<file path="src/rtl/int_to_float_converter.sv">
// int_to_float_converter: three-stage pipelined 32-bit integer to IEEE-754
// single-precision converter (ITOF / UITOF) with valid/ready on both sides.
// Stages: magnitude -> normalize (leading-zero shift) -> round/pack (output).
// Build option: define ITOF_ROUND_NEAREST_EN for round-to-nearest-even;
// otherwise the mantissa is truncated toward zero.
module int_to_float_converter #(
  parameter int TAG_WIDTH = 6
) (
  input  logic                 clk,
  input  logic                 reset_n,
  input  logic                 in_valid,
  output logic                 in_ready,
  input  logic [31:0]          in_value,
  input  logic                 in_unsigned,
  input  logic [TAG_WIDTH-1:0] in_tag,
  output logic                 out_valid,
  input  logic                 out_ready,
  output logic [31:0]          out_result,
  output logic [TAG_WIDTH-1:0] out_tag
);

`ifdef ITOF_ROUND_NEAREST_EN
  localparam int NORM_LO = 0;   // guard and sticky bits are needed downstream
`else
  localparam int NORM_LO = 8;   // bits below the mantissa are never looked at
`endif

  // stage 1 registers
  logic                 s1_valid_q;
  logic                 s1_sign_q, s1_sign_d;
  logic [31:0]          s1_mag_q, s1_mag_d;
  logic                 s1_zero_q, s1_zero_d;
  logic [TAG_WIDTH-1:0] s1_tag_q;

  // stage 2 registers (norm[31] is the implicit leading one and is dropped)
  logic                 s2_valid_q;
  logic                 s2_sign_q;
  logic [30:NORM_LO]    s2_norm_q, s2_norm_d;
  logic [7:0]           s2_exp_q, s2_exp_d;
  logic                 s2_zero_q;
  logic [TAG_WIDTH-1:0] s2_tag_q;

  // stage 3 / output registers
  logic                 s3_valid_q;
  logic [31:0]          s3_result_q, s3_result_d;
  logic [TAG_WIDTH-1:0] s3_tag_q;

  logic en1, en2, en3;
  logic accept;

  // each stage may load when empty or when the stage after it moves on
  always_comb begin
    en3    = ~s3_valid_q | out_ready;
    en2    = ~s2_valid_q | en3;
    en1    = ~s1_valid_q | en2;
    in_ready = reset_n & en1;
    accept = in_valid & in_ready;
  end

  // magnitude: 0x80000000 signed maps onto the unsigned value 0x80000000
  always_comb begin
    s1_sign_d = ~in_unsigned & in_value[31];
    s1_mag_d  = s1_sign_d ? (~in_value + 32'd1) : in_value;
    s1_zero_d = (in_value == 32'd0);
  end

  // stage 1 register: operand sign, magnitude, zero flag and tag
  always_ff @(posedge clk) begin
    if (!reset_n) begin
      s1_valid_q <= 1'b0;
      s1_sign_q  <= 1'b0;
      s1_mag_q   <= '0;
      s1_zero_q  <= 1'b0;
      s1_tag_q   <= '0;
    end else if (en1) begin
      s1_valid_q <= in_valid;
      if (in_valid) begin
        s1_sign_q <= s1_sign_d;
        s1_mag_q  <= s1_mag_d;
        s1_zero_q <= s1_zero_d;
        s1_tag_q  <= in_tag;
      end
    end
  end

  // normalize: binary-search leading-zero count, shifting as we go
  always_comb begin
    logic [31:0] m;
    logic [4:0]  lz;
    m  = s1_mag_q;
    lz = 5'd0;
    if (m[31:16] == 16'h0) begin lz[4] = 1'b1; m = m << 16; end
    if (m[31:24] == 8'h0)  begin lz[3] = 1'b1; m = m << 8;  end
    if (m[31:28] == 4'h0)  begin lz[2] = 1'b1; m = m << 4;  end
    if (m[31:30] == 2'h0)  begin lz[1] = 1'b1; m = m << 2;  end
    if (m[31] == 1'b0)     begin lz[0] = 1'b1; m = m << 1;  end
    s2_norm_d = m[30:NORM_LO];
    s2_exp_d  = 8'd158 - {3'b000, lz};
  end

  // stage 2 register: normalized mantissa and biased exponent
  always_ff @(posedge clk) begin
    if (!reset_n) begin
      s2_valid_q <= 1'b0;
      s2_sign_q  <= 1'b0;
      s2_norm_q  <= '0;
      s2_exp_q   <= '0;
      s2_zero_q  <= 1'b0;
      s2_tag_q   <= '0;
    end else if (en2) begin
      s2_valid_q <= s1_valid_q;
      if (s1_valid_q) begin
        s2_sign_q <= s1_sign_q;
        s2_norm_q <= s2_norm_d;
        s2_exp_q  <= s2_exp_d;
        s2_zero_q <= s1_zero_q;
        s2_tag_q  <= s1_tag_q;
      end
    end
  end

  // round/pack: a mantissa carry bumps the exponent; exp tops out at 159
  always_comb begin
    logic [22:0] frac;
    logic [7:0]  exp;
`ifdef ITOF_ROUND_NEAREST_EN
    logic        guard, sticky, round_up;
    logic [23:0] frac_inc;
`endif
    frac = s2_norm_q[30:8];
    exp  = s2_exp_q;
`ifdef ITOF_ROUND_NEAREST_EN
    guard    = s2_norm_q[7];
    sticky   = |s2_norm_q[6:0];
    round_up = guard & (sticky | frac[0]);
    frac_inc = {1'b0, frac} + 24'd1;
    if (round_up) begin
      frac = frac_inc[22:0];
      exp  = exp + {7'd0, frac_inc[23]};
    end
`endif
    s3_result_d = s2_zero_q ? 32'h0000_0000 : {s2_sign_q, exp, frac};
  end

  // output register: holds result and tag steady while the consumer stalls
  always_ff @(posedge clk) begin
    if (!reset_n) begin
      s3_valid_q  <= 1'b0;
      s3_result_q <= '0;
      s3_tag_q    <= '0;
    end else if (en3) begin
      s3_valid_q <= s2_valid_q;
      if (s2_valid_q) begin
        s3_result_q <= s3_result_d;
        s3_tag_q    <= s2_tag_q;
      end
    end
  end

  assign out_valid  = s3_valid_q;
  assign out_result = s3_result_q;
  assign out_tag    = s3_tag_q;

endmodule
</file>
<file path="config.mk">
export PLATFORM = asap7
export DESIGN_NAME = int_to_float_converter
export DESIGN_NICKNAME = d
export VERILOG_FILES = /design/src/rtl/int_to_float_converter.sv
export SDC_FILE = /design/constraint.sdc
export NUM_CORES = 1
export LEC_CHECK = 0
export ABC_CLOCK_PERIOD_IN_PS = 510
export BUFFER_PORTS_ARGS = -buffer_cell BUFx2_ASAP7_75t_R
export CAP_MARGIN = 20
export CORE_MARGIN = 1
export CORE_UTILIZATION = 38
export CORNER = BC
export CTS_CLUSTER_SIZE = 8
export DETAILED_ROUTE_END_ITERATION = 8
export HOLD_SLACK_MARGIN = 3.0
export PLACE_DENSITY = 0.68
export SYNTH_ARGS = -nofsm -noshare
export SYNTH_HDL_FRONTEND = slang
export SYNTH_SLANG_ARGS = --single-unit
</file>
<file path="constraint.sdc">
# times in ps, capacitances in fF
create_clock -name clk -period 510 [get_ports clk]
set_input_delay 102 -clock clk [delete_from_list [all_inputs] [get_ports clk]]
set_output_delay 102 -clock clk [all_outputs]
set_load 5 [all_outputs]
</file>
<file path="asap7_excerpts/config.mk">
# From asap7/config.mk (excerpt)
# The design's config.mk overrides what is set with ?=.
export DONT_USE_CELLS          = *x1p*_ASAP7* *xp*_ASAP7*
export DONT_USE_CELLS          += SDF* ICG*
export MIN_ROUTING_LAYER       ?= M2
export MIN_CLK_ROUTING_LAYER   ?= M4
export MAX_ROUTING_LAYER       ?= M7
</file>
<file path="asap7_excerpts/tech.lef">
# From asap7/lef/asap7_tech_1x_201209.lef (excerpt)
LAYER M2
  TYPE ROUTING ;
  DIRECTION HORIZONTAL ;
  WIDTH 0.018 ;
  PITCH 0.045 0.036 ;
END M2
LAYER M3
  TYPE ROUTING ;
  DIRECTION VERTICAL ;
  PITCH 0.036 ;
  WIDTH 0.018 ;
END M3
LAYER M4
  TYPE ROUTING ;
  DIRECTION HORIZONTAL ;
  PITCH 0.048 ;
  WIDTH 0.024 ;
END M4
LAYER M5
  TYPE ROUTING ;
  DIRECTION VERTICAL ;
  PITCH 0.048 ;
  WIDTH 0.024 ;
END M5
LAYER M6
  TYPE ROUTING ;
  DIRECTION HORIZONTAL ;
  PITCH 0.064 ;
  WIDTH 0.032 ;
END M6
LAYER M7
  TYPE ROUTING ;
  DIRECTION VERTICAL ;
  PITCH 0.064 ;
  WIDTH 0.032 ;
  TYPE ROUTING ;
  DIRECTION VERTICAL ;
END M7
# From asap7/lef/asap7sc7p5t_28_R_1x_220121a.lef (excerpt)
SITE asap7sc7p5t
  CLASS CORE ;
  SIZE 0.054 BY 0.270 ;
END asap7sc7p5t
</file>
<file path="asap7_excerpts/setRC.tcl">
# From asap7/setRC.tcl (excerpt)
# kohm/um and fF/um, for estimates until the routed wires are extracted.
set_layer_rc -layer M2 -resistance 4.62311E-02 -capacitance 1.84542E-01
set_layer_rc -layer M3 -resistance 3.63251E-02 -capacitance 1.53955E-01
set_layer_rc -layer M4 -resistance 2.03083E-02 -capacitance 1.89434E-01
set_layer_rc -layer M5 -resistance 1.93005E-02 -capacitance 1.71593E-01
set_layer_rc -layer M6 -resistance 1.18619E-02 -capacitance 1.76146E-01
set_layer_rc -layer M7 -resistance 1.25311E-02 -capacitance 1.47030E-01
set_wire_rc -signal -resistance 3.23151E-02 -capacitance 1.73323E-01
set_wire_rc -clock -resistance 5.13971E-02 -capacitance 1.44549E-01
</file>
<file path="asap7_excerpts/cells.lib">
/* An excerpt, not the whole library; the values are those that the flow read. It holds, for a
   selection of cell families, the type with the most total area after synthesis of the first run.
   Some cells of the worst setup path after synthesis of the first run are included. Delay tables
   are given for some arcs of that path. Units and nominal conditions, the same in each file, are
   given once. Everything else is left out. */
/* asap7/lib/NLDM/asap7sc7p5t_AO_RVT_FF_nldm_211120.lib.gz */
library (asap7sc7p5t_AO_RVT_FF_nldm_211120) {
  delay_model : table_lookup;
  capacitive_load_unit (1,ff);
  leakage_power_unit : "1pW";
  time_unit : "1ps";
  voltage_unit : "1V";
  nom_temperature : 0;
  nom_voltage : 0.77;
  operating_conditions (PVT_0P77V_0C) {
    process : 1;
    temperature : 0;
    voltage : 0.77;
  }
  cell (AO21x1_ASAP7_75t_R) {
    area : 0.08748;
    leakage_power () {
      value : 82.0151;
    }
    pin (Y) {
      direction : output;
      function : "(A1 * A2) + (B)";
    }
    pin (A1) {
      direction : input;
      capacitance : 0.620008;
    }
    pin (A2) {
      direction : input;
      capacitance : 0.634173;
    }
    pin (B) {
      direction : input;
      capacitance : 0.634463;
    }
  }
}
/* asap7/lib/NLDM/asap7sc7p5t_OA_RVT_FF_nldm_211120.lib.gz */
library (asap7sc7p5t_OA_RVT_FF_nldm_211120) {
  lu_table_template (delay_template_7x7_x1) {
    variable_1 : input_net_transition;
    variable_2 : total_output_net_capacitance;
  }
  cell (OA21x2_ASAP7_75t_R) {
    area : 0.10206;
    leakage_power () {
      value : 118.393;
    }
    pin (Y) {
      direction : output;
      function : "(A1 * B) + (A2 * B)";
      timing () {
        related_pin : "A2";
        timing_sense : positive_unate;
        timing_type : combinational;
        cell_fall (delay_template_7x7_x1) {
          index_1 ("5, 10, 20, 40, 80, 160, 320");
          index_2 ("1.44, 2.88, 5.76, 11.52, 23.04, 46.08, 92.16");
          values ( \
            "16.8908, 19.3758, 23.4994, 30.7403, 44.3639, 71.1847, 124.669", \
            "18.2879, 20.7219, 24.8418, 32.0861, 45.7278, 72.5619, 126.048", \
            "21.2878, 23.7336, 27.8441, 35.063, 48.6815, 75.5031, 128.989", \
            "25.9783, 28.526, 32.736, 40.0696, 53.6931, 80.4713, 133.941", \
            "32.7493, 35.4234, 39.6951, 47.078, 60.8561, 87.7316, 141.215", \
            "42.1868, 45.1017, 49.6483, 57.189, 70.8879, 97.8209, 151.503", \
            "55.9443, 59.1944, 64.178, 72.1613, 86.1501, 112.922, 166.247" \
          );
        }
      }
    }
    pin (A1) {
      direction : input;
      capacitance : 0.618357;
    }
    pin (A2) {
      direction : input;
      capacitance : 0.64849;
    }
    pin (B) {
      direction : input;
      capacitance : 0.636321;
    }
  }
}
/* asap7/lib/NLDM/asap7sc7p5t_SIMPLE_RVT_FF_nldm_211120.lib.gz */
library (asap7sc7p5t_SIMPLE_RVT_FF_nldm_250407) {
  lu_table_template (delay_template_7x7) {
    variable_1 : input_net_transition;
    variable_2 : total_output_net_capacitance;
  }
  cell (OR3x1_ASAP7_75t_R) {
    area : 0.08748;
    pin (Y) {
      direction : output;
      function : "(A) + (B) + (C)";
      timing () {
        related_pin : "B";
        timing_sense : positive_unate;
        timing_type : combinational;
        cell_fall (delay_template_7x7) {
          index_1 ("5, 10, 20, 40, 80, 160, 320");
          index_2 ("0.72, 1.44, 2.88, 5.76, 11.52, 23.04, 46.08");
          values ( \
            "19.2169, 21.7814, 26.0397, 33.4254, 47.1044, 73.8192, 127.044", \
            "20.2748, 22.8326, 27.0857, 34.4821, 48.1633, 74.8882, 128.115", \
            "22.4748, 25.0305, 29.2927, 36.6892, 50.3726, 77.0935, 130.352", \
            "25.9875, 28.6273, 33.0291, 40.5594, 54.3197, 81.0686, 134.302", \
            "31.447, 34.216, 38.7115, 46.3394, 60.2711, 87.1582, 140.417", \
            "40.3625, 43.3191, 47.9924, 55.8124, 69.782, 96.7108, 150.181", \
            "54.7927, 58.0733, 63.2417, 71.4313, 85.6963, 112.686, 165.906" \
          );
        }
      }
    }
    pin (A) {
      direction : input;
      capacitance : 0.653695;
    }
    pin (B) {
      direction : input;
      capacitance : 0.613187;
    }
    pin (C) {
      direction : input;
      capacitance : 0.646268;
    }
  }
  cell (XOR2x2_ASAP7_75t_R) {
    area : 0.16038;
    pin (Y) {
      direction : output;
      function : "(A * !B) + (!A * B)";
      timing () {
        related_pin : "B";
        timing_sense : non_unate;
        timing_type : combinational;
        cell_rise (delay_template_7x7) {
          index_1 ("5, 10, 20, 40, 80, 160, 320");
          index_2 ("1.44, 2.88, 5.76, 11.52, 23.04, 46.08, 92.16");
          values ( \
            "23.7563, 26.3745, 30.8549, 38.8895, 54.2573, 84.6917, 145.422", \
            "25.3921, 28.0178, 32.4869, 40.5247, 55.8974, 86.3347, 147.082", \
            "28.3523, 30.9757, 35.4471, 43.4804, 58.8523, 89.293, 150.045", \
            "32.7811, 35.3928, 39.8584, 47.8967, 63.2699, 93.7107, 154.458", \
            "39.2371, 41.8523, 46.3264, 54.3679, 69.7531, 100.177, 160.907", \
            "48.7828, 51.403, 55.8866, 63.9474, 79.327, 109.777, 170.522", \
            "63.5591, 66.2051, 70.6985, 78.7952, 94.2042, 124.651, 185.44" \
          );
        }
      }
    }
    pin (A) {
      direction : input;
      capacitance : 0.995826;
    }
    pin (B) {
      direction : input;
      capacitance : 1.08174;
    }
  }
}
/* asap7/lib/NLDM/asap7sc7p5t_SEQ_RVT_FF_nldm_220123.lib */
library (asap7sc7p5t_SEQ_RVT_FF_nldm_220123) {
  cell (DFFHQNx1_ASAP7_75t_R) {
    area : 0.2916;
    leakage_power () {
      value : 150.698;
    }
    pin (QN) {
      direction : output;
      function : "IQN";
    }
    pin (CLK) {
      direction : input;
      capacitance : 0.52201;
    }
    pin (D) {
      direction : input;
      capacitance : 0.62135;
    }
    ff (IQN,IQNN) {
      clocked_on : "CLK";
      next_state : "!D";
    }
  }
}
</file>
* Word-level counts from Yosys, hierarchy flattened
Index checks and enable logic that the tools add are counted.
** Word-level totals
- Output and inout port bits :: 40
- Register bits :: 120
** Cells by class
- Reductions and logical operators :: 8
- Add/sub/neg operators :: 2
- Bitwise operators :: 10
- Muxes and demuxes :: 12
** Operators by type and width (number)
- 32-bit two-way mux :: 6
- 32-bit by 1-bit adder with 32-bit output (second input constant) :: 1
- 32-bit zero test :: 1
- 32-bit NOT :: 1
- 31-bit two-way mux :: 1
- 16-bit zero test :: 1
- 8-bit zero test :: 1
- 8-bit by 5-bit subtractor with 8-bit output (first input constant) :: 1
- 2-bit AND reduction :: 3
- 1-bit two-way mux :: 5
- 4-bit zero test :: 1
- 1-bit NOT :: 4
- 1-bit bitwise OR :: 3
- 1-bit AND :: 2
- 2-bit zero test :: 1

* Logic depth before layout (Yosys ltp)
Gate-level depths: netlist of the first run.
- Word-level depth :: 10
- Mapped depth :: 12

* Least setup slack after synthesis of the first run
Ideal clock, no wire load.
- Path type :: in2reg
- From :: in in_value[4]
- To :: reg s1_mag_q[30]
- Path slack :: 147.7 ps
- Arrival :: 347.1 ps
- Stages :: 8
- Setup time :: 15.2 ps
- Cell sequence :: OR5x1 > OR5x1 > OR3x1 > OR4x1 > OR3x1 > OA21x2 > XOR2x2 > OA211x2
** On the way
- Word-level cells in the longest chain between the ends :: 3
** RTL lines
- start, declared :: RTL line 13 : input logic [31:0] in_value,
- 32-bit NOT :: RTL line 63 : s1_mag_d = s1_sign_d ? (~in_value + 32'd1) : in_value;
- 32-bit by 1-bit adder with 32-bit output :: RTL line 63
- 32-bit two-way mux :: RTL line 63
- end signal, assigned :: RTL line 79 : s1_mag_q <= s1_mag_d;
- end, declared :: RTL line 31 : logic [31:0] s1_mag_q, s1_mag_d;
Every way passes these cells.
A chain may end at the register's enable or synchronous reset.

* Final worst setup path of the first run
- From :: reg s1_mag_q[31]
- To :: reg s2_norm_q[29] (netlist bit)
** On the way
- Word-level cells in the longest chain between the ends :: 9
** RTL lines
- 16-bit zero test :: RTL line 92 : if (m[31:16] == 16'h0) begin lz[4] = 1'b1; m = m << 16; end
- 32-bit two-way mux (*) :: RTL line 92
- 8-bit zero test :: RTL line 93 : if (m[31:24] == 8'h0) begin lz[3] = 1'b1; m = m << 8; end
- 32-bit two-way mux (*) :: RTL line 93
- 4-bit zero test :: RTL line 94 : if (m[31:28] == 4'h0) begin lz[2] = 1'b1; m = m << 4; end
- 32-bit two-way mux (*) :: RTL line 94
- 2-bit zero test :: RTL line 95 : if (m[31:30] == 2'h0) begin lz[1] = 1'b1; m = m << 2; end
- 32-bit two-way mux (*) :: RTL line 95
- 31-bit two-way mux (*) :: RTL line 96 : if (m[31] == 1'b0) begin lz[0] = 1'b1; m = m << 1; end
- end signal, assigned :: RTL line 114 : s2_norm_q <= s2_norm_d;
- end, declared :: RTL line 38 : logic [30:NORM_LO] s2_norm_q, s2_norm_d;
Every way passes the cells marked *; elsewhere a longest branch is shown, timed or not.

* The excerpt's cells in the synthesized netlist of the first run
** Cells by type
- DFFHQNx1 :: number 118, total area 34.409 um^2
- OA21x2 :: number 93, total area 9.492 um^2
- AO21x1 :: number 69, total area 6.036 um^2
- XOR2x2 :: number 18, total area 2.887 um^2
- OR3x1 :: number 32, total area 2.799 um^2
- other types (33) :: number 584, total area 55.156 um^2
- all cells :: number 914, total area 110.779 um^2

* Cell delays on the worst setup path before layout of the first run
Ideal clock, no wire load.
** Start of the path
- Path type :: in2reg
- Input arrival :: 102.0 ps
** Arcs
- OR5x1 :: timing arc E to Y, edges fall to fall, input transition 0.0 ps, fanout 4, load capacitance 2.49 fF, cell delay 37.6 ps
- OR5x1 :: timing arc E to Y, edges fall to fall, input transition 20.6 ps, fanout 5, load capacitance 3.08 fF, cell delay 42.8 ps
- OR3x1 :: timing arc B to Y, edges fall to fall, input transition 23.6 ps, fanout 7, load capacitance 4.87 fF, cell delay 35.1 ps
- OR4x1 :: timing arc C to Y, edges fall to fall, input transition 28.3 ps, fanout 5, load capacitance 3.57 fF, cell delay 38.5 ps
- OR3x1 :: timing arc B to Y, edges fall to fall, input transition 24.1 ps, fanout 4, load capacitance 2.90 fF, cell delay 30.1 ps
- OA21x2 :: timing arc A2 to Y, edges fall to fall, input transition 19.2 ps, fanout 1, load capacitance 1.08 fF, cell delay 20.4 ps
- XOR2x2 :: timing arc B to Y, edges fall to rise, input transition 7.3 ps, fanout 1, load capacitance 0.57 fF, cell delay 22.9 ps
- OA211x2 :: timing arc A2 to Y, edges rise to rise, input transition 6.5 ps, fanout 1, load capacitance 0.62 fF, cell delay 17.6 ps
** End of the path
- Arrival :: 347.1 ps
- Data required time :: 494.8 ps
- Path slack :: 147.7 ps

==> run metrics, run 1 <==
run status completed; ANT cells 0; crit end category register; first-pass GRT wire length 3690 um; DR vias/cell 7.48; CTS Sinks 118; Fin Setup TNS 0 ps; max cap viols 0; Critical Path RT 562 ps; Finished Layout Cells 1,098; Data arrival, critical path 484 ps; IO Port Bufs 82; M4 WL between 200 and 250 um; Post-CTS Setup Bufs 0; CP delay by family, top compound AO/OA/AOI/OAI gates; Pwr per Cell Area 9960 nW/um^2; clock power share 0.397; final core utilization 0.432; dpl cells 1,066; M3 routed WL 1060 um; Iteration-0 DRC Markers 371; vias in the first global route between 7,000 and 8,000; Final Cycle Share 0.847; Worst Path Buf+Inv 0; final setup fails 0; Startpoint Class register; WS Path Type register to register; RSZ-0062 raised after global routing false; post-detail-place hpwl 1750 um; total grt overflow 0; All-Layer GR Usage 0.0773; layout cell share with drive strength beyond 1 0.395; Netlist Area Pre-Place ~110 sq um; Fillers 1,381; CTS Root Cell BUFx4; Worst-Skew Late Latency roughly 64 ps; NumNets Final approximately 1,000; P_sw around 360 uW; antenna-violating nets left 0; total CTS buffers 17; H-tree depth 4; fmax approximately 2.3 GHz; post-route setup slack approximately 80 ps; Die X-Extent 19.1 um; number of synthesis warnings 1; M2 wire length 959 um; Least-Margin Pin Slew 217 ps; Post-CTS Hold Buffers 0; largest net degree at the start of global routing 91; Max VDD drop 0.00285 V; relative slew slack 0.323; worst-path fanout max 24; Pint 864 uW; Worst Skew 6.36 ps; post-synthesis sequential area ratio 0.311; combinational fraction of design power 0.275; sequential fraction of design power 0.327; Mean Syn Cell Area approximately 0.12 sq um; die height 19.1 um; pre-CTS setup slack between 80 and 90 ps; Syn Nets 957; Slew Limit Fails 0; Pre-antenna DRT Iters 6; Distinct cells, synth 38; crit-path cells AND4x1 -> AND4x1 -> AO21x1 -> OA31x2 -> OA211x2 -> NAND2x1 -> AND2x2 -> AOI211x1 -> OA31x2; total core area 285 sq um; Site Rows 62; Min-Delay Path Class register to register; drt wl/cell 2.09 um; via count around 8,200; crit-path max cell delay 60 ps; DRC viols 0; fin crit period around 430 ps; area grow syn2layout 11.0%; clock transition at the registers of the reported paths 11 ps; Net Sw Frac 0.294; quantity of gates resized following cts 0; final WL 2290 um; Final Hold Vio Count 0; slowest cell on the critical path AO21x1; top-level I/O count 83; Pleak 0.0789 uW; gpl congestion 0.603; Yosys reg bits 118; die area around 360 sq um; CTS tree done; cells after synthesis 914; initial core utilization 0.389; clock buffer depth 2
[per-layer routing]
layer	vias up	global-route usage	share of wire
M1	3330	-	-
M2	4380	0.196	0.42
M3	459	0.143	0.46
M4	49	0.0203	0.094
M5	0	0.0184	0.023
M6	0	0	0
M7	-	0	0
[synthesized netlist by cell type, drive strengths merged]
cell type / n / area, sq um
AND2: 37 / 3.30
AND3: 45 / 3.94
AND4: 23 / 2.35
AND5: 3 / 0.350
AO21: 69 / 6.04
AO211: 2 / 0.467
AO22: 6 / 0.787
AO221: 16 / 2.33
AO222: 3 / 0.525
AO31: 6 / 1.40
AO32: 7 / 0.816
AOI21: 18 / 2.10
AOI211: 6 / 1.05
AOI22: 8 / 1.17
AOI221: 2 / 0.408
BUF: 70 / 5.28
DFFHQN: 118 / 34.4
INV: 115 / 5.03
NAND2: 49 / 4.29
NAND3: 1 / 0.160
NOR2: 45 / 3.94
NOR3: 1 / 0.160
OA21: 93 / 9.49
OA211: 63 / 7.35
OA222: 5 / 0.875
OA31: 7 / 1.53
OAI21: 5 / 0.583
OAI22: 2 / 0.292
OR2: 7 / 0.612
OR3: 32 / 2.80
OR4: 15 / 1.53
OR5: 4 / 0.467
XNOR2: 13 / 2.08
XOR2: 18 / 2.89
[path summary, 6_finish.rpt]
kind                        startpoint                          to  slack (ps)  cells after the start
max reg2reg  s1_mag_q[31]$_SDFFE_PN0P_  s2_norm_q[29]$_SDFFE_PN0P_          78                      9
min           s2_exp_q[7]$_SDFFE_PN0P_    s2_exp_q[7]$_SDFFE_PN0P_          41                      1
min reg2reg   s2_exp_q[7]$_SDFFE_PN0P_    s2_exp_q[7]$_SDFFE_PN0P_          41                      1
max          s1_mag_q[31]$_SDFFE_PN0P_  s2_norm_q[29]$_SDFFE_PN0P_          78                      9
[final cells by class]
class                           count  area [sq um]  share of cell area
Timing Repair Buffer               98          7.44              0.0605
Multi-Input combinational cell    611          66.1               0.538
Sequential cell                   118          34.4               0.280
Tap cell                          124          3.62              0.0294
Clock inverter                      9         0.846             0.00688
Clock buffer                       23          5.47              0.0445
Inverter                          115          5.03              0.0409
[logic make-up after synthesis]
logic type	after synthesis	synth area share
AO/OA/AOI/OAI	318	0.336
XOR/XNOR	31	0.0449
buffers and inverters	185	0.0931
flip-flops	118	0.311
AND/OR/NAND/NOR	262	0.216
[power by group through the flow]
stage                     Combinational [uW]  Sequential [uW]  Clock, uW
after floorplan                          303              407          0
after CTS                                336              401        490
after global placement                   335              411          0
final                                    337              401        487
after global routing                     352              402        502
after detailed placement                 335              411          0
[placed cells by master (no fill, tap or decap), drive strengths merged, types with 3 or more instances in the layout]
cell and instances:
OR2 7, INV 124, OR3 32, AO221 16, AND3 45, OR4 15
NAND2 49, OA222 5, AO21 69, AOI211 6, AND5 3, BUF 121
OA211 63, DFFHQN 118, OA21 93, AOI22 8, XNOR2 13, AND4 23
AO222 3, AO32 7, OR5 4, OAI21 5, NOR2 45, AOI21 18
AO22 6, AO31 6, AND2 37, XOR2 18, OA31 7
[sequential cells by signal, indices dropped and copies added (netlist names), 6 cells and up]
register	cells
out_tag	6
s2_tag_q	6
s2_norm_q	23
out_result	31
s1_tag_q	6
s1_mag_q	32
s2_exp_q	7
[stage by stage]
step	power [uW]	cell area [sq um]	hold WS, ps
2_1_floorplan	710	111	39.1
4_1_cts	1230	123	41.4
6_report	1220	123	41.3
5_1_grt	1260	123	44.0
3_3_place_gp	745	117	40.9
3_5_place_dp	746	117	40.8
Power figures use the tool's default switching activity.
==> run 2: changes to the inputs <==
- ABC_AREA: unset -> 1
- ABC_CLOCK_PERIOD_IN_PS: 510 -> 435
- clock period: 510 -> 435 ps (I/O delays scaled with it)
==> run 2 against run 1 <==
Via count down 8.5%. Worst hold slack worse by 5.3 ps. Clock power up 14%. Critical path depth up 8. Synthesized area up 0.33%. Design area up 1.3%. Combinational power up 17%. Die area up 0.29%. Non-clock buffer count up 4. Sequential share of layout area down 0.35 points. Utilization down 0.28 points.
==> run metrics, run 2 <==
relative slew slack 0.373 (+0.0500); post-synthesis simple-gate area fraction 0.239 (+0.0236); synth top area cells DFFHQNx1 (31%), NAND2x1 (13%), AOI21x1 (11%); crit-path max cell delay 43 ps (-18 ps); Hold WS 35.9 ps (-5.33 ps); Syn Nets 1,002 (+4.7%); number of synthesis warnings 1 (unchanged); DRC viols 0 (unchanged); clock transition at the registers of the reported paths 11 ps (about the same); Yosys reg bits 118 (unchanged); area grow syn2layout 12.0%; RSZ-0062 raised after global routing false; fin crit period 409 ps (-23.0 ps); IO Port Bufs 82 (unchanged); Site Rows 63 (+1.6%); Distinct cells, synth 24 (-37%); Slew Limit Fails 0 (unchanged); NumNets Final 1,063 (+5.9%); Mean Syn Cell Area 0.116 sq um (-4.4%); Die X-Extent 19.1 um (+0.15%); Critical Path RT 481 ps (-81 ps); quantity of gates resized following cts 0 (unchanged); ANT cells 0 (unchanged); gpl congestion 0.551 (-8.6%); Fin Setup TNS 0 ps (unchanged); Startpoint Class register; CTS Sinks 118 (unchanged); CTS Root Cell BUFx4; crit end category register; most frequent cells in the layout NAND2x1 (162), INVx1 (147), DFFHQNx1 (118); post-synthesis sequential area ratio 0.310 (-0.00102); WS Path Type register to register; run status completed; post-route setup slack 26.2 ps (-52.0 ps); DR vias/cell 6.49 (-13%); worst-path fanout max 32 (+33%); Worst Skew 4.25 ps (-2.11 ps); Netlist Area Pre-Place 111 sq um (+0.33%); crit-path cells NAND2x1 -> NOR2x1 -> NAND2x1 -> NOR2x2 -> BUFx3 -> INVx1 -> OA21x2 -> OAI21x1 -> NOR2x1 -> NAND2x2 -> BUFx3 -> OAI21x1 -> NAND2x1 -> AOI21x1 -> BUFx3 -> AOI21x1 -> AOI21x1; layout cell share with drive strength beyond 1 0.258 (-0.138); cells after synthesis 959 (+4.9%); total grt overflow 0 (unchanged); drt wl/cell 1.67 um (-20%); H-tree depth 4 (unchanged); setup slack, reg-to-reg 26 ps (-52 ps); Biggest register s1_mag_q; Iteration-0 DRC Markers 168 (-55%); top-count cell post-synth NAND2x1; fmax 2.45 GHz (+5.6%); ys async rst share 0 (unchanged); slowest cell on the critical path DFFHQNx1; share of the synthesized area in the top cell type 0.310 (-0.00102); post-synthesis compound-gate area fraction 0.311 (-0.0246); Power Total 1420 uW (+16%); most common cell after layout, fill and taps aside NAND2x1; max cap viols 0 (unchanged); largest family of logic cells by synthesized area compound AO/OA/AOI/OAI gates; Least-Margin Pin Slew 201 ps (-16.0 ps); Fillers 1,467 (+6.2%); Pre-antenna DRT Iters 4 (-2); top-level I/O count 83 (unchanged); initial core utilization 0.383 (-0.00613); XOR/XNOR Fraction of Synth Area 0.0418 (-0.00303); post-detail-place hpwl 1490 um (-14%); Final Hold Vio Count 0 (unchanged); Pleak 0.0767 uW (-2.7%); Post-CTS Setup Bufs 0 (unchanged); antenna-violating nets left 0 (unchanged); vias in the first global route 6,804 (-7.4%); final setup fails 0 (unchanged); Worst-Skew Late Latency 62 ps (-2 ps); Synth area leader DFFHQNx1; All-Layer GR Usage 0.0667 (-0.0106); Post-synth top cells NAND2x1 (162), INVx1 (148), DFFHQNx1 (118); Max VDD drop 0.00440 V (+54%); die height 19.1 um (+0.15%); Post-CTS Hold Buffers 0 (unchanged); CTS tree done; Min-Delay Path Class register to register; via count 7,521 (-8.5%); first-pass GRT wire length 3220 um (-13%); max reg flops 32 (unchanged); total CTS buffers 17 (unchanged); largest net degree at the start of global routing 62 (-32%); Data arrival, critical path 455 ps (-29 ps); pre-CTS setup slack 33.9 ps (-49.3 ps); clock buffer depth 2 (unchanged); Pwr per Cell Area 11,400 nW/um^2 (+15%); die area 365 sq um (+0.29%); predominant post-synthesis flop cell DFFHQNx1; final WL 1940 um (-15%); total core area 290 sq um (+1.9%); post-synthesis adder-cell area fraction 0 (unchanged); Final Cycle Share 0.940 (+0.0932)
-- run 2: cell count changes in the layout (fill, tap and decap cells not counted), sizes merged, moves of 29 or more --
| cell | delta |
|---|---|
| NAND2 | +115 |
| AND3 | -34 |
| OAI21 | +47 |
| AND2 | -32 |
| NOR2 | +29 |
| OA21 | -42 |
| AOI21 | +83 |
| INV | +32 |
| OR3 | -31 |
-- run 2: layout make-up --
cell class | instances | area [sq um] | share of cell area
Multi-Input combinational cell | 633 | 65.8 | 0.529
Sequential cell | 118 | 34.4 | 0.276
Timing Repair Buffer | 102 | 7.79 | 0.0625
Inverter | 148 | 6.49 | 0.0521
Clock buffer | 23 | 5.22 | 0.0419
Tap cell | 126 | 3.67 | 0.0295
Clock inverter | 9 | 1.08 | 0.00867
-- run 2: stage by stage --
step	instances	util	instance area, sq um
after detailed placement	1127	0.407	118
after CTS	1159	0.429	124
after floorplan	959	-	111
after global placement	1127	0.407	118
after global routing	1159	0.429	124
final	1159	0.429	124
-- run 2: final timing paths --
| path | startpoint | end | cells after the start |
|---|---|---|---|
| setup / recovery | s1_mag_q[21]$_SDFFE_PN0P_ | s2_norm_q[20]$_SDFFE_PN0P_ | 17 |
| hold / removal | s2_tag_q[3]$_SDFFE_PN0P_ | s2_tag_q[3]$_SDFFE_PN0P_ | 1 |
| setup reg to reg | s1_mag_q[21]$_SDFFE_PN0P_ | s2_norm_q[20]$_SDFFE_PN0P_ | 17 |
| hold reg to reg | s2_tag_q[3]$_SDFFE_PN0P_ | s2_tag_q[3]$_SDFFE_PN0P_ | 1 |
-- run 2: critical path: cells and delay by family (launching register included) --
| kind | cells | cell delay, ps |
|---|---|---|
| flip-flops | 1 | 43 |
| buffers and inverters | 4 | 136 |
| AND/OR/NAND/NOR | 7 | 99 |
| AO/OA/AOI/OAI | 6 | 102 |
-- run 2: report_power, final --
part,switching (uW),internal (uW),leakage [uW]
combinational,249,146,0.0518
sequential,21.0,450,0.0191
clock,200,357,0.00576
total,470,952,0.0767
-- run 2: cell families (layout without fill, tap and decap cells) --
| group | Yosys count | in the layout |
|---|---|---|
| xor gates and xnor gates | 29 | 29 |
| DFF | 118 | 118 |
| buffers and inverters | 208 | 282 |
| and+or+nand+nor | 283 | 283 |
| AOI/OAI and AO/OA | 321 | 321 |
-- run 2: per-layer routing --
layer | vias to the layer above | global-route usage | wire length [um]
M4 | 53 | 0.0189 | 141
M3 | 273 | 0.121 | 881
M7 | - | 0 | 0
M6 | 0 | 0 | 0
M1 | 3204 | - | -
M5 | 0 | 0.0165 | 42
M2 | 3991 | 0.170 | 871
==> run 3: changes to the inputs <==
- CELL_PAD_IN_SITES_DETAIL_PLACEMENT: unset -> 1
- CELL_PAD_IN_SITES_GLOBAL_PLACEMENT: unset -> 1
- CORE_UTILIZATION: 38 -> 43
- MAX_ROUTING_LAYER: unset -> M5
- PLACE_DENSITY: 0.68 -> 0.88
==> run 3 against run 2 <==
Die area down 10%. Non-clock buffer count down 1. Routed wire length up 9.1%. Via count up 0.51%. Critical endpoint is now s2_norm_q[22]$_SDFFE_PN0P_. Largest power group unchanged.
==> run metrics, run 3 (synthesis results as in run 2) <==
post-route setup slack 23.6 ps (-2.57 ps); Pwr per Cell Area 11,700 nW/um^2 (+2.6%); Net Sw Frac 0.320 (-0.0102); Pint 991 uW (+4.1%); crit end category register; clock buffer depth 2 (unchanged); CTS Sinks 118 (unchanged); final setup fails 0 (unchanged); WS Path Type register to register; relative slew slack 0.307 (-0.0660); Biggest register s1_mag_q; area grow syn2layout 11.9% (about the same); Final Cycle Share 0.946 (+0.00592); Hold Startpoint s2_tag_q[0]$_SDFFE_PN0P_; post-detail-place hpwl 1590 um (+6.4%); r2r endpoint s2_norm_q[22]$_SDFFE_PN0P_; drt wl/cell 1.83 um (+9.8%); clock transition at the registers of the reported paths 12 ps (about the same); clock power share 0.404 (+0.013); Iteration-0 DRC Markers 118 (-30%); total core area 255 sq um (-12%); Final Hold Vio Count 0 (unchanged); DRC viols 0 (unchanged); Fin Setup TNS 0 ps (unchanged); Min-Delay Path Class register to register; Startpoint Class register; Worst Hold End s2_tag_q[0]$_SDFFE_PN0P_; max reg flops 32 (unchanged); Worst Skew 5.95 ps (+1.70 ps); ANT cells 0 (unchanged); Pleak 0.0770 uW (+0.35%); antenna-violating nets left 0 (unchanged); setup slack, reg-to-reg 24 ps (-3 ps); grt M4 use 0.0169 (-0.00206); All-Layer GR Usage 0.106 (+0.0396); final WL 2110 um (+9.1%); Data arrival, critical path 458 ps (+3 ps); H-tree depth 4 (unchanged); Critical Path RT 481 ps (about the same); RSZ-0062 raised after global routing false; largest net degree at the start of global routing 62 (unchanged); die height 18.1 um (-5.4%); Die X-Extent 18.1 um (-5.4%); fin crit period 411 ps (+2.57 ps); gpl congestion 0.627 (+14%); die area 327 sq um (-10%); max cap viols 0 (unchanged); Worst-Skew Late Latency 64 ps (+2 ps); top-level I/O count 83 (unchanged); initial core utilization 0.435 (+0.0521); total grt overflow 0 (unchanged); run status completed; cell depth of the worst hold path 1 (unchanged); combinational fraction of design power 0.273 (-0.005); layer with the highest usage M2; Least-Margin Pin Slew 222 ps (+21.1 ps); Global Route M3 Usage 0.161 (+0.0403); final core utilization 0.487 (+0.0579); total CTS buffers 17 (unchanged); sequential fraction of design power 0.323 (-0.008); Site Rows 59 (-6.3%); IO Port Bufs 82 (unchanged); worst-path fanout max 34 (+6.3%); Reg2Reg Depth 18 (+1); CTS Root Cell BUFx4; Slew Limit Fails 0 (unchanged); first-pass GRT wire length 3520 um (+9.3%); most frequent cells in the layout NAND2x1 (162), INVx1 (147), DFFHQNx1 (118); NumNets Final 1,063 (unchanged); vias in the first global route 7,454 (+9.6%); Max VDD drop 0.00456 V (+3.6%); fmax 2.43 GHz (-0.63%); layout cell share with drive strength beyond 1 0.257 (-0.000968); pre-CTS setup slack 7.35 ps (-26.6 ps); Fillers 1,782 (+21%); R2R Path Start s1_mag_q[27]$_SDFFE_PN0P_; DR vias/cell 6.57 (+1.2%); P_sw 467 uW (-0.61%); CTS tree done; most common cell after layout, fill and taps aside NAND2x1; Pre-antenna DRT Iters 4 (unchanged); via count 7,559 (+0.51%); GR Layer Usage M2 0.198 (+0.0287)
run 3: cell types whose count changed in the layout (fill, tap and decap cells not counted), sizes merged:
cell     previous run  this run
BUF               125       128
CKINVDC             1         0
INV               156       153
NOR2               74        75
run 3: critical path, stage by stage, from the launching register on:
cell and delay [ps]:
DFFHQNx1 43, NAND2x1 15, NOR2x1 11, NAND2x1 13
NOR2x2 25, AOI21x1 21, NAND2x1 11, NOR2x1 17
NAND2x2 20, BUFx4f 39, OAI21x1 21, INVx1 10
OAI21x1 21, INVx1 11, NAND2x1 12, AND2x2 39
BUFx3 29, AOI21x1 11, AOI21x1 9
run 3: area by class of cell:
| class | count | area (sq um) | share of cell area |
|---|---|---|---|
| repair buffers | 101 | 7.67 | 0.0617 |
| inverters | 148 | 6.49 | 0.0522 |
| clock inverters | 5 | 0.437 | 0.00352 |
| flip-flops and latches | 118 | 34.4 | 0.277 |
| well taps | 118 | 3.44 | 0.0277 |
| multi-input cells | 634 | 65.9 | 0.530 |
| clock buffers | 27 | 6.01 | 0.0483 |
run 3: what timing repair did:
item                                    in CTS  in global routing
setup buffers                                0                  2
resized for setup                            0                  2
cloned                                       1                  0
pin swaps                                    0                  1
endpoints found under the setup margin       4                 18
hold buffers                                 0                  0
run 3: routing by layer:
metal  wire length [um]  share of wire
M3                 1040           0.49
M5                   43          0.020
M6                    0              0
M7                    0              0
M2                  929           0.44
M4                  102          0.048
run 3: power by group through the flow:
stage | clock (uW) | combinational (uW) | sequential (uW)
final | 589 | 397 | 471
after global routing | 609 | 417 | 472
after CTS | 593 | 398 | 471
after detailed placement | 0 | 395 | 483
after global placement | 0 | 391 | 482
after floorplan | 0 | 352 | 478
run 3: through the flow:
step	instance area (sq um)	power [uW]	instances	hold slack [ps]
after floorplan	111	831	959	34.3
after global placement	118	874	1116	35.3
after detailed placement	118	878	1116	35.5
after CTS	124	1460	1149	35.8
after global routing	124	1500	1151	37.1
final	124	1460	1151	35.7
run 3: worst max-delay path by stage:
stage / cells after the start / end / from / slack, ps
after floorplan: 12 / s1_mag_q[24]$_SDFFE_PN0P_ / in_value[1] / 89
after global placement: 18 / s2_norm_q[17]$_SDFFE_PN0P_ / s1_mag_q[23]$_SDFFE_PN0P_ / 14
after detailed placement: 18 / s2_norm_q[17]$_SDFFE_PN0P_ / s1_mag_q[27]$_SDFFE_PN0P_ / 7
after CTS: 18 / s2_norm_q[22]$_SDFFE_PN0P_ / s1_mag_q[27]$_SDFFE_PN0P_ / 6
after global routing: 18 / s2_norm_q[22]$_SDFFE_PN0P_ / s1_mag_q[27]$_SDFFE_PN0P_ / 10
final: 18 / s2_norm_q[22]$_SDFFE_PN0P_ / s1_mag_q[27]$_SDFFE_PN0P_ / 24
